--- src/rtl/oam_dma.sv ---
// rtl/oam_dma.sv - sprite DMA: halts the core and copies one 256-byte page to the OAM data port.
// All state and outputs advance only on I_tick; outputs are registered from the next state.
module oam_dma #(
  parameter logic [15:0] P_trigger_addr = 16'h4014,
  parameter logic [15:0] P_dest_addr    = 16'h2004,
  parameter int          P_count_bits   = 8
) (
  input  logic        I_clock,
  input  logic        I_reset,
  input  logic        I_tick,
  input  logic [15:0] I_cpu_addr,
  input  logic        I_cpu_wren,
  input  logic [7:0]  I_cpu_data,
  output logic        O_halt_req,
  input  logic        I_halt_ack,
  output logic        O_bus_own,
  output logic [15:0] O_dma_addr,
  output logic        O_dma_rdwr,
  output logic        O_dma_wren,
  output logic [7:0]  O_dma_data,
  input  logic [7:0]  I_dma_rd_data,
  output logic        O_busy
);

  typedef enum logic [2:0] {
    S_IDLE  = 3'd0,
    S_HALT  = 3'd1,
    S_DUMMY = 3'd2,
    S_ALIGN = 3'd3,
    S_READ  = 3'd4,
    S_WRITE = 3'd5
  } state_t;

  state_t                  state_q, state_d;
  logic                    parity_q, parity_d;
  logic [7:0]              page_q, page_d;
  logic [P_count_bits-1:0] idx_q, idx_d;
  logic                    halt_req_q, halt_req_d;
  logic                    bus_own_q, bus_own_d;
  logic [15:0]             addr_q, addr_d;
  logic                    rdwr_q, rdwr_d;
  logic                    wren_q, wren_d;
  logic [7:0]              data_q, data_d;
  logic                    busy_q, busy_d;
  logic [15:0]             rd_addr;

  always_comb begin
    state_d    = state_q;
    parity_d   = parity_q;
    page_d     = page_q;
    idx_d      = idx_q;
    halt_req_d = halt_req_q;
    bus_own_d  = bus_own_q;
    addr_d     = addr_q;
    rdwr_d     = rdwr_q;
    wren_d     = wren_q;
    data_d     = data_q;
    busy_d     = busy_q;
    rd_addr    = 16'h0000;
    if (I_tick) begin
      parity_d = ~parity_q;
      case (state_q)
        S_IDLE: begin
          if (I_cpu_wren && (I_cpu_addr == P_trigger_addr)) begin
            page_d  = I_cpu_data;
            idx_d   = '0;
            state_d = S_HALT;
          end
        end
        S_HALT:  if (I_halt_ack) state_d = S_DUMMY;
        // parity_q is the current cycle; a GET dummy means the next cycle is PUT, so burn one
        S_DUMMY: state_d = parity_q ? S_READ : S_ALIGN;
        S_ALIGN: state_d = S_READ;
        S_READ: begin
          data_d  = I_dma_rd_data;
          state_d = S_WRITE;
        end
        S_WRITE: begin
          idx_d   = idx_q + P_count_bits'(1);
          state_d = (&idx_q) ? S_IDLE : S_READ;
        end
        default: state_d = S_IDLE;
      endcase
      rd_addr                   = {page_d, 8'h00};
      rd_addr[P_count_bits-1:0] = idx_d;
      halt_req_d = (state_d != S_IDLE);
      busy_d     = (state_d != S_IDLE);
      bus_own_d  = (state_d == S_READ) || (state_d == S_WRITE);
      wren_d     = (state_d == S_WRITE);
      rdwr_d     = (state_d != S_WRITE);
      if (state_d == S_READ)  addr_d = rd_addr;
      if (state_d == S_WRITE) addr_d = P_dest_addr;
    end
  end

  always_ff @(posedge I_clock or negedge I_reset) begin
    if (!I_reset) begin
      state_q    <= S_IDLE;
      parity_q   <= 1'b0;
      page_q     <= 8'h00;
      idx_q      <= '0;
      halt_req_q <= 1'b0;
      bus_own_q  <= 1'b0;
      addr_q     <= 16'h0000;
      rdwr_q     <= 1'b0;
      wren_q     <= 1'b0;
      data_q     <= 8'h00;
      busy_q     <= 1'b0;
    end else begin
      state_q    <= state_d;
      parity_q   <= parity_d;
      page_q     <= page_d;
      idx_q      <= idx_d;
      halt_req_q <= halt_req_d;
      bus_own_q  <= bus_own_d;
      addr_q     <= addr_d;
      rdwr_q     <= rdwr_d;
      wren_q     <= wren_d;
      data_q     <= data_d;
      busy_q     <= busy_d;
    end
  end

  assign O_halt_req = halt_req_q;
  assign O_bus_own  = bus_own_q;
  assign O_dma_addr = addr_q;
  assign O_dma_rdwr = rdwr_q;
  assign O_dma_wren = wren_q;
  assign O_dma_data = data_q;
  assign O_busy     = busy_q;

endmodule

--- config.mk ---
export PLATFORM = asap7
export DESIGN_NAME = oam_dma
export DESIGN_NICKNAME = d
export VERILOG_FILES = /design/src/rtl/oam_dma.sv
export SDC_FILE = /design/constraint.sdc
export NUM_CORES = 1
export LEC_CHECK = 0
export ABC_AREA = 1
export BUFFER_PORTS_ARGS = -buffer_cell BUFx2_ASAP7_75t_R
export CORE_MARGIN = 3
export CORE_UTILIZATION = 50
export CORNER = TC
export DETAILED_ROUTE_END_ITERATION = 12
export PLACE_DENSITY_LB_ADDON = 0.15
export SLEW_MARGIN = 10
export SYNTH_ARGS = -nofsm -noshare
export SYNTH_HDL_FRONTEND = slang
export SYNTH_SLANG_ARGS = --single-unit
--- constraint.sdc ---
# times in ps, capacitances in fF
create_clock -name I_clock -period 455 [get_ports I_clock]
set_clock_uncertainty 20 [all_clocks]
set_input_delay 22.75 -clock I_clock [delete_from_list [all_inputs] [get_ports I_clock]]
set_output_delay 22.75 -clock I_clock [all_outputs]
set_load 5 [all_outputs]
==> reports/metrics.yaml, run 1 <==
status: "complete, but fails checks"
violations: "negative hold slack"
cts.sinks: 47
dp_hpwl_um: 676
htreeDepth: 2
dpl_cell_area_um2: 48.6
synth_cells: 310
nets: 480
insertion_delay_ps: 54
synth_top_area_share: 0.433
die_y_um: 15.1
fin_util: 0.654
wirelength_m2_um: 274
rows: 32
num_io_pins: 66
hold_slack_ps: -3.23
pre_cts_ws_ps: 97.8
ys_ff_latch: 47
synth_top_area_cell: "DFFASRHQNx1"
netlist_area_um2: 41.1
ys_types: 23
initial_core_util: 0.528
ant_nets: 0
synthTopCellsByArea: "DFFASRHQNx1, AOI21x1, NOR2x1"
grt.total_usage: 0.0472
slew_viol_final: 0
drcViolationCount: 0
grt_pass1_vias: 2822
gr-total-overflow: 0
clk_path_buf_depth: 2
clk_pin_slew_ps: 39
grt_max_degree: 48
p_per_area_nw_per_um2: 11400
ys_warn_count: 1
wl_per_cell_um: 1.70
first_iter_violations: 32
peakVddDrop_mv: 2.96
drive_gt1_frac: 0.267
ys_seq_area_frac: 0.433
die_w_um: 15.1
grt_pass1_wl_um: 1390
num_antenna_cells: 0
fin_cells: 506
leakage_nw: 34.3
min_period_over_period: 0.801
gp_congestion: 0.525
dieArea_um2: 227
cts_tree: "done"
highest_layer: "M5"
fin_tns_setup_ps: 0
drv_cap: 0
placed_cells: 474
cts_resized: 0
crit_type: "reg2reg"
arrival_ps: 379
finalWorstPathRequiredPeriod_ps: 364
drt_wl_total_um: 861
setup_viol: 0
postCtsSetupBuffers: 0
viasPerCell: 5.71
rsz0062_at_grt: "no"
drt_first_pass_iters: 2
max_freq_mhz: 2750
relSlewSlack: 0.332
worstMarginPinSlew_ps: 214
power_uw: 582
cts-root-buf: "BUFx2"
hold_violations: 8
port_buffers: 65
core-area_um2: 77.9
worst_slack_ps: 90.7
syn_to_final_growth_pct: 23.9
worstPathRequired_ps: 470
setup.worst_path.end_class: "flop"
dr_wl_m3_um: 395
via_count: 2891
m4_length_um: 133
crit_fanout: 12
synth.avg_cell_area_um2: 0.133
startpoint_type: "flop"
numCtsBuffers: 5
min_path_type: "in2async"
final_area_um2: 51.0
cell usage after synthesis:
library cell / number
INVx4: 2
AO21x1: 14
NOR2x1: 39
INVx2: 1
NOR3x1: 10
AND2x4: 1
AND3x1: 13
OAI21x1: 21
BUFx6f: 2
OR3x1: 1
NAND3x1: 4
NAND2x1: 36
DFFASRHQNx1: 47
AND2x2: 12
BUFx12f: 1
XNOR2x2: 1
BUFx2: 9
OA21x2: 1
INVx1: 58
OR2x2: 1
INVx3: 1
AOI21x1: 34
TIEHIx1: 1
cell usage in the layout, fill, tap and decap left out:
| master | instances |
|---|---|
| BUFx2 | 97 |
| INVx1 | 58 |
| DFFASRHQNx1 | 47 |
| TIEHIx1 | 47 |
| NOR2x1 | 39 |
| NAND2x1 | 36 |
| AOI21x1 | 34 |
| OAI21x1 | 21 |
| AO21x1 | 14 |
| AND3x1 | 13 |
| AND2x2 | 12 |
| NOR3x1 | 10 |
| NAND3x1 | 4 |
| INVx4 | 2 |
| INVx2 | 1 |
| OR3x1 | 1 |
| OR2x2 | 1 |
| XNOR2x2 | 1 |
| AND2x4 | 1 |
| INVx3 | 1 |
| OA21x2 | 1 |
| BUFx3 | 1 |
logic make-up after synthesis:
| group | count (synthesis) | share of synthesized area |
|---|---|---|
| buffers and inverters | 74 | 0.0985 |
| flip-flops | 47 | 0.433 |
| other | 1 | 0.00106 |
| XOR/XNOR | 1 | 0.00390 |
| AO/OA/AOI/OAI | 70 | 0.188 |
| AND/OR/NAND/NOR | 117 | 0.275 |
report_power, final:
group,switching (mW),internal [mW]
sequential,0.0263,0.183
combinational,0.214,0.110
clock,0.0354,0.0135
total,0.275,0.307
critical path, cell delays in order (launching register included):
cell and delay [ps]:
DFFASRHQNx1 85, INVx4 19, NOR2x1 14, NAND2x1 11
NOR2x1 67, INVx2 62, NOR3x1 26, NOR2x1 21
AOI21x1 16
final cells by class:
type	instances	area, µm²
Tie cell	47	2.06
Timing Repair Buffer	92	6.72
Multi-Input combinational cell	188	19.2
Inverter	62	2.84
Fill cell	441	27.0
Sequential cell	47	17.8
Clock buffer	6	0.437
Tap cell	64	1.87
flip-flops by register name (all words and copies together), names as in the netlist:
name,flops
O_busy,1
O_dma_data,8
state_q,3
idx_q,8
parity_q,1
O_dma_rdwr,1
O_dma_wren,1
page_q,8
O_dma_addr,16
layer usage:
| metal | up-vias | global-route usage |
|---|---|---|
| M6 | 0 | 0 |
| M1 | 1169 | - |
| M4 | 40 | 0.0357 |
| M3 | 151 | 0.0904 |
| M7 | - | 0 |
| M5 | 0 | 0.0212 |
| M2 | 1531 | 0.0852 |
worst paths after layout:
| kind | from | endpoint | slack [ps] | depth (start not counted) |
|---|---|---|---|---|
| setup / recovery | state_q[2]$_DFFE_PN0P_ | page_q[4]$_DFFE_PN0P_ | 91 | 8 |
| hold / removal | I_reset | O_dma_addr[3]$_DFFE_PN0P_ | -3 | 2 |
| setup reg to reg | state_q[2]$_DFFE_PN0P_ | page_q[4]$_DFFE_PN0P_ | 91 | 8 |
| hold reg to reg | O_dma_addr[2]$_DFFE_PN0P_ | O_dma_addr[2]$_DFFE_PN0P_ | 47 | 3 |
| max in group asynchronous | I_reset | O_dma_wren$_DFFE_PN0P_ | 370 | 2 |
| min in group I_clock | I_cpu_data[2] | page_q[2]$_DFFE_PN0P_ | 7 | 6 |
what timing repair did:
action,4_1_cts,5_1_grt
hold buffers,26,0
endpoints found under the setup margin,0,0
endpoints found under the hold margin,72,0
Power figures use the tool's default switching activity.
==> inputs of run 2 (changes only) <==
clock period = 350 ps   (was 455 ps; I/O delays follow)
==> reports/metrics.yaml, run 2 (same netlist as run 1, synthesis figures left out) <==
cts-root-buf: "BUFx2"
slew_viol_final: 0  # unchanged
fill_cells: 443  # +0.45%
power.share.clock: 0.111  # +0.027
grt_pass1_vias: 2964  # +5.0%
ant_nets: 0  # unchanged
regArea_um2: 17.8  # unchanged
largest_reg_flops: 16  # unchanged
max_freq_mhz: 3190  # +16%
cts_resized: 0  # unchanged
dp_hpwl_um: 676  # about the same
die_w_um: 15.1  # unchanged
drive_gt1_frac: 0.305  # +0.0378
hold_violations: 0  # -8
initial_core_util: 0.528  # unchanged
layout_common_cells: "BUFx2, INVx1, DFFASRHQNx1, TIEHIx1, NOR2x1"
fin_cells: 530  # +4.7%
cp_slowest_cell: "DFFASRHQNx1"
grt.total_usage: 0.0494  # +0.00218
die_y_um: 15.1  # unchanged
placed_cells: 478  # +0.84%
num_antenna_cells: 0  # unchanged
clk_pin_slew_ps: 43  # +4 ps
grt_max_degree: 48  # unchanged
worstPathRequired_ps: 367  # -103 ps
crit_type: "reg2reg"
setup_viol: 0  # unchanged
cts_tree: "done"
hold_slack_ps: 0.176  # +3.41 ps
drt_wl_total_um: 893  # +3.7%
dpl_cell_area_um2: 49.0  # +0.72%
grt_pass1_wl_um: 1450  # +4.2%
finalWorstPathRequiredPeriod_ps: 313  # -50.9 ps
relSlewSlack: 0.319  # -0.0130
wl_per_cell_um: 1.68  # -0.98%
min_path_type: "in2async"
reg2reg_depth: 7  # -1
startpoint_type: "flop"
p_int_uw: 424  # +38%
port_buffers: 65  # unchanged
p_seq_frac: 0.345  # -0.015
worstMarginPinSlew_ps: 218  # +4.15 ps
cts.sinks: 47  # unchanged
fin_tns_setup_ps: 0  # unchanged
gp_congestion: 0.547  # +4.2%
crit_fanout: 14  # +2
layout_commonest_cell: "BUFx2"
nets: 502  # +4.6%
gr-total-overflow: 0  # unchanged
via_count: 3005  # +3.9%
dieArea_um2: 227  # unchanged
max_stage_delay_ps: 87  # +2 ps
viasPerCell: 5.67  # -0.76%
pwr-share-comb: 0.544  # -0.012
clk_path_buf_depth: 2  # unchanged
pre_cts_ws_ps: 41.9  # -55.9 ps
core-area_um2: 77.9  # unchanged
setup.worst_path.end_class: "flop"
numCtsBuffers: 5  # unchanged
arrival_ps: 331  # -49 ps
multiInputGateArea_um2: 19.2  # unchanged
rows: 32  # unchanged
p_per_area_nw_per_um2: 14900  # +31%
final_area_um2: 53.0  # +4.0%
swShare: 0.464  # -0.00888
min_period_over_period: 0.895  # +0.0947
p_sw_uw: 367  # +33%
path_cells: "INVx4 -> AND3x1 -> OAI21x1 -> AOI21x1 -> AND2x4 -> INVx4 -> OAI21x1"
peakVddDrop_mv: 3.86  # +30%
drcViolationCount: 0  # unchanged
worst_slack_ps: 36.6  # -54.1 ps
status: "complete, no violations"
drv_cap: 0  # unchanged
htreeDepth: 2  # unchanged
leakage_nw: 37.1  # +8.4%
insertion_delay_ps: 56  # +2 ps
rsz0062_at_grt: "no"
num_io_pins: 66  # unchanged
drt_first_pass_iters: 4  # +2
syn_to_final_growth_pct: 28.9
first_iter_violations: 66  # +110%
-- run 2: worst paths after layout --
| path | start | end | slack [ps] |
|---|---|---|---|
| setup / recovery | state_q[2]$_DFFE_PN0P_ | O_dma_addr[9]$_DFFE_PN0P_ | 37 |
| min in group I_clock | I_cpu_data[5] | page_q[5]$_DFFE_PN0P_ | 1 |
| hold / removal | I_reset | O_dma_addr[14]$_DFFE_PN0P_ | 0.2 |
| setup reg to reg | state_q[2]$_DFFE_PN0P_ | O_dma_addr[9]$_DFFE_PN0P_ | 37 |
| max in group asynchronous | I_reset | state_q[0]$_DFFE_PN0P_ | 256 |
| hold reg to reg | O_dma_data[3]$_DFFE_PN0P_ | O_dma_data[3]$_DFFE_PN0P_ | 48 |
-- run 2: metrics by stage --
stage / total power [mW] / utilization
after floorplan: 0.621 / -
after global placement: 0.703 / 0.629
after detailed placement: 0.705 / 0.629
after CTS: 0.799 / 0.680
after global routing: 0.826 / 0.680
final: 0.791 / 0.680
-- run 2: power by group through the flow --
stage	combinational (mW)	sequential [mW]	clock, mW
after floorplan	0.346	0.276	0
final	0.430	0.273	0.0882
after global routing	0.455	0.277	0.0943
after CTS	0.436	0.273	0.0894
after global placement	0.423	0.279	0
after detailed placement	0.426	0.280	0
-- run 2: area by class of cell --
cell class	instances	area share
clock buffers	7	0.0140
clock inverters	1	0.00138
inverters	62	0.0536
multi-input cells	188	0.363
flip-flops and latches	47	0.336
well taps	64	0.0352
tie cells	47	0.0388
repair buffers	114	0.158
-- run 2: per-layer routing --
metal	wire [µm]	up-vias	GRT usage	part of all wire
M1	-	1215	-	-
M2	276	1595	0.0945	0.31
M3	410	157	0.0901	0.46
M4	148	38	0.0385	0.17
M5	57	0	0.0208	0.064
M6	0	0	0	0
M7	0	-	0	0
-- run 2: what timing repair did --
action	in CTS	in global routing
endpoints found under the hold margin	77	0
setup buffers	0	0
hold buffers	44	0
-- run 2: worst max-delay path: cells and delay by family (launching register included) --
| kind | cells | cell delay (ps) |
|---|---|---|
| AO/OA/AOI/OAI | 3 | 70 |
| flip-flops | 1 | 86 |
| buffers and inverters | 2 | 39 |
| AND/OR/NAND/NOR | 2 | 67 |
==> inputs of run 3 (changes only) <==
CORE_UTILIZATION = 53   (was 50)
SKIP_CTS_REPAIR_TIMING = 1   (was not set)
TNS_END_PERCENT = 20   (was not set)
==> reports/metrics.yaml, run 3 (same netlist as run 1, synthesis figures left out) <==
worst_slack_ps: 36.1  # -0.523 ps
multiInputGateArea_um2: 19.2  # unchanged
swShare: 0.463  # -0.000845
placed_cells: 477  # -0.21%
viasPerCell: 5.76  # +1.5%
min_period_over_period: 0.897  # +0.00150
pre_cts_ws_ps: 42.5  # +0.586 ps
core-area_um2: 73.2  # -6.0%
drv_cap: 0  # unchanged
power.share.clock: 0.110  # about the same
p_per_area_nw_per_um2: 15000  # +0.76%
pwr-share-comb: 0.548  # +0.004
rrSetupSlack_ps: 36  # about the same
setup.worst_path.end_class: "flop"
hold-path-cell-count: 6
dieArea_um2: 219  # -3.4%
peakVddDrop_mv: 4.02  # +4.3%
insertion_delay_ps: 57  # about the same
fin_util: 0.726  # +0.0460
rows: 31  # -3.1%
htreeDepth: 2  # unchanged
first_iter_violations: 26  # -61%
cts-root-buf: "BUFx2"
layout_commonest_cell: "BUFx2"
grt_pass1_wl_um: 1370  # -5.1%
drt_wl_total_um: 931  # +4.3%
rsz0062_at_grt: "no"
crit_fanout: 9  # -5
fin_tns_setup_ps: 0  # unchanged
drive_gt1_frac: 0.309  # +0.00445
worstReg2RegStart: "state_q[0]$_DFFE_PN0P_"
largest_reg_flops: 16  # unchanged
grt.total_usage: 0.0490  # -0.000374
p_seq_frac: 0.343  # -0.002
fin_cells: 531  # +0.19%
die_y_um: 14.8  # -1.7%
cts_tree: "done"
dp_hpwl_um: 705  # +4.2%
via_count: 3056  # +1.7%
max_freq_mhz: 3190  # -0.17%
p_int_uw: 430  # +1.3%
nets: 505  # +0.60%
hold_slack_ps: -0.153  # -0.329 ps
min_path_type: "in2reg"
relSlewSlack: 0.547  # +0.228
status: "complete, but fails checks"
grt_max_degree: 48  # unchanged
fill_cells: 388  # -12%
reg2reg_depth: 7  # unchanged
startpoint_type: "flop"
worstMarginPinSlew_ps: 145  # -73.1 ps
min_from: "I_cpu_data[3]"
cts.sinks: 47  # unchanged
drt_first_pass_iters: 4  # unchanged
layout_common_cells: "BUFx2, INVx1, DFFASRHQNx1, TIEHIx1, NOR2x1"
gp_congestion: 0.539  # -1.5%
ant_nets: 0  # unchanged
setup_viol: 0  # unchanged
worstHoldEndpoint: "page_q[3]$_DFFE_PN0P_"
numCtsBuffers: 5  # unchanged
regArea_um2: 17.8  # unchanged
gr-total-overflow: 0  # unchanged
crit_type: "reg2reg"
syn_to_final_growth_pct: 29.3
slew_viol_final: 0  # unchanged
worstPathRequired_ps: 375  # +8 ps
violations: "negative hold slack"
drcViolationCount: 0  # unchanged
arrival_ps: 339  # +9 ps
timing.rr.end: "O_dma_data[5]$_DFFE_PN0P_"
hold_violations: 1  # +1
initial_core_util: 0.562  # +0.0338
p_sw_uw: 370  # +0.91%
finalWorstPathRequiredPeriod_ps: 314  # +0.523 ps
clk_pin_slew_ps: 43  # about the same
grt_pass1_vias: 2810  # -5.2%
clk_path_buf_depth: 2  # unchanged
die_w_um: 14.8  # -1.7%
leakage_nw: 37.5  # +0.98%
num_io_pins: 66  # unchanged
num_antenna_cells: 0  # unchanged
wl_per_cell_um: 1.75  # +4.1%
port_buffers: 65  # unchanged
run 3: cell count changes in the layout (fill, tap and decap cells not counted):
cell / before / now
BUFx2: 114 / 116
BUFx3: 5 / 6
run 3: critical path, cell delays in order, from the launching register on:
cell         delay [ps]
DFFASRHQNx1          88
NAND2x1              30
NOR2x1               23
BUFx3                33
AND2x2               25
INVx1                32
AO21x1               30
BUFx2                19
run 3: through the flow:
| step | power (mW) | cell area [µm²] |
|---|---|---|
| after floorplan | 0.621 | 43.1 |
| after global placement | 0.702 | 49.0 |
| after detailed placement | 0.706 | 49.0 |
| after CTS | 0.791 | 49.8 |
| after global routing | 0.836 | 53.2 |
| final | 0.800 | 53.2 |
run 3: area by class of cell:
class | count | share of cell area
clock buffer | 7 | 0.0140
clock inverter | 1 | 0.00137
inverter | 62 | 0.0535
multi-input combinational | 188 | 0.361
sequential | 47 | 0.335
tap | 62 | 0.0340
tie | 47 | 0.0387
timing repair buffer | 117 | 0.162
run 3: how the worst max path moves through the flow:
stage,startpoint,endpoint,slack (ps),cells after the start
3_3_place_gp,state_q[2]$_DFFE_PN0P_,O_dma_addr[10]$_DFFE_PN0P_,48,7
6_report,state_q[0]$_DFFE_PN0P_,O_dma_data[5]$_DFFE_PN0P_,36,7
2_1_floorplan,state_q[2]$_DFFE_PN0P_,O_dma_addr[3]$_DFFE_PN0P_,29,9
4_1_cts,state_q[2]$_DFFE_PN0P_,O_dma_addr[8]$_DFFE_PN0P_,40,7
5_1_grt,state_q[2]$_DFFE_PN0P_,O_dma_addr[1]$_DFFE_PN0P_,26,7
3_5_place_dp,state_q[2]$_DFFE_PN0P_,O_dma_addr[8]$_DFFE_PN0P_,42,7
run 3: metal layers:
metal | track usage | up-vias | routed length [µm]
M1 | - | 1221 | -
M2 | 0.0915 | 1634 | 301
M7 | 0 | - | 0
M4 | 0.0424 | 37 | 140
M5 | 0.0196 | 0 | 60
M6 | 0 | 0 | 0
M3 | 0.0891 | 164 | 429
run 3: power by group through the flow:
stage	sequential, mW	combinational (mW)	clock, mW
2_1_floorplan	0.276	0.346	0
3_3_place_gp	0.279	0.423	0
3_5_place_dp	0.280	0.426	0
4_1_cts	0.274	0.427	0.0894
5_1_grt	0.277	0.466	0.0927
6_report	0.274	0.438	0.0878
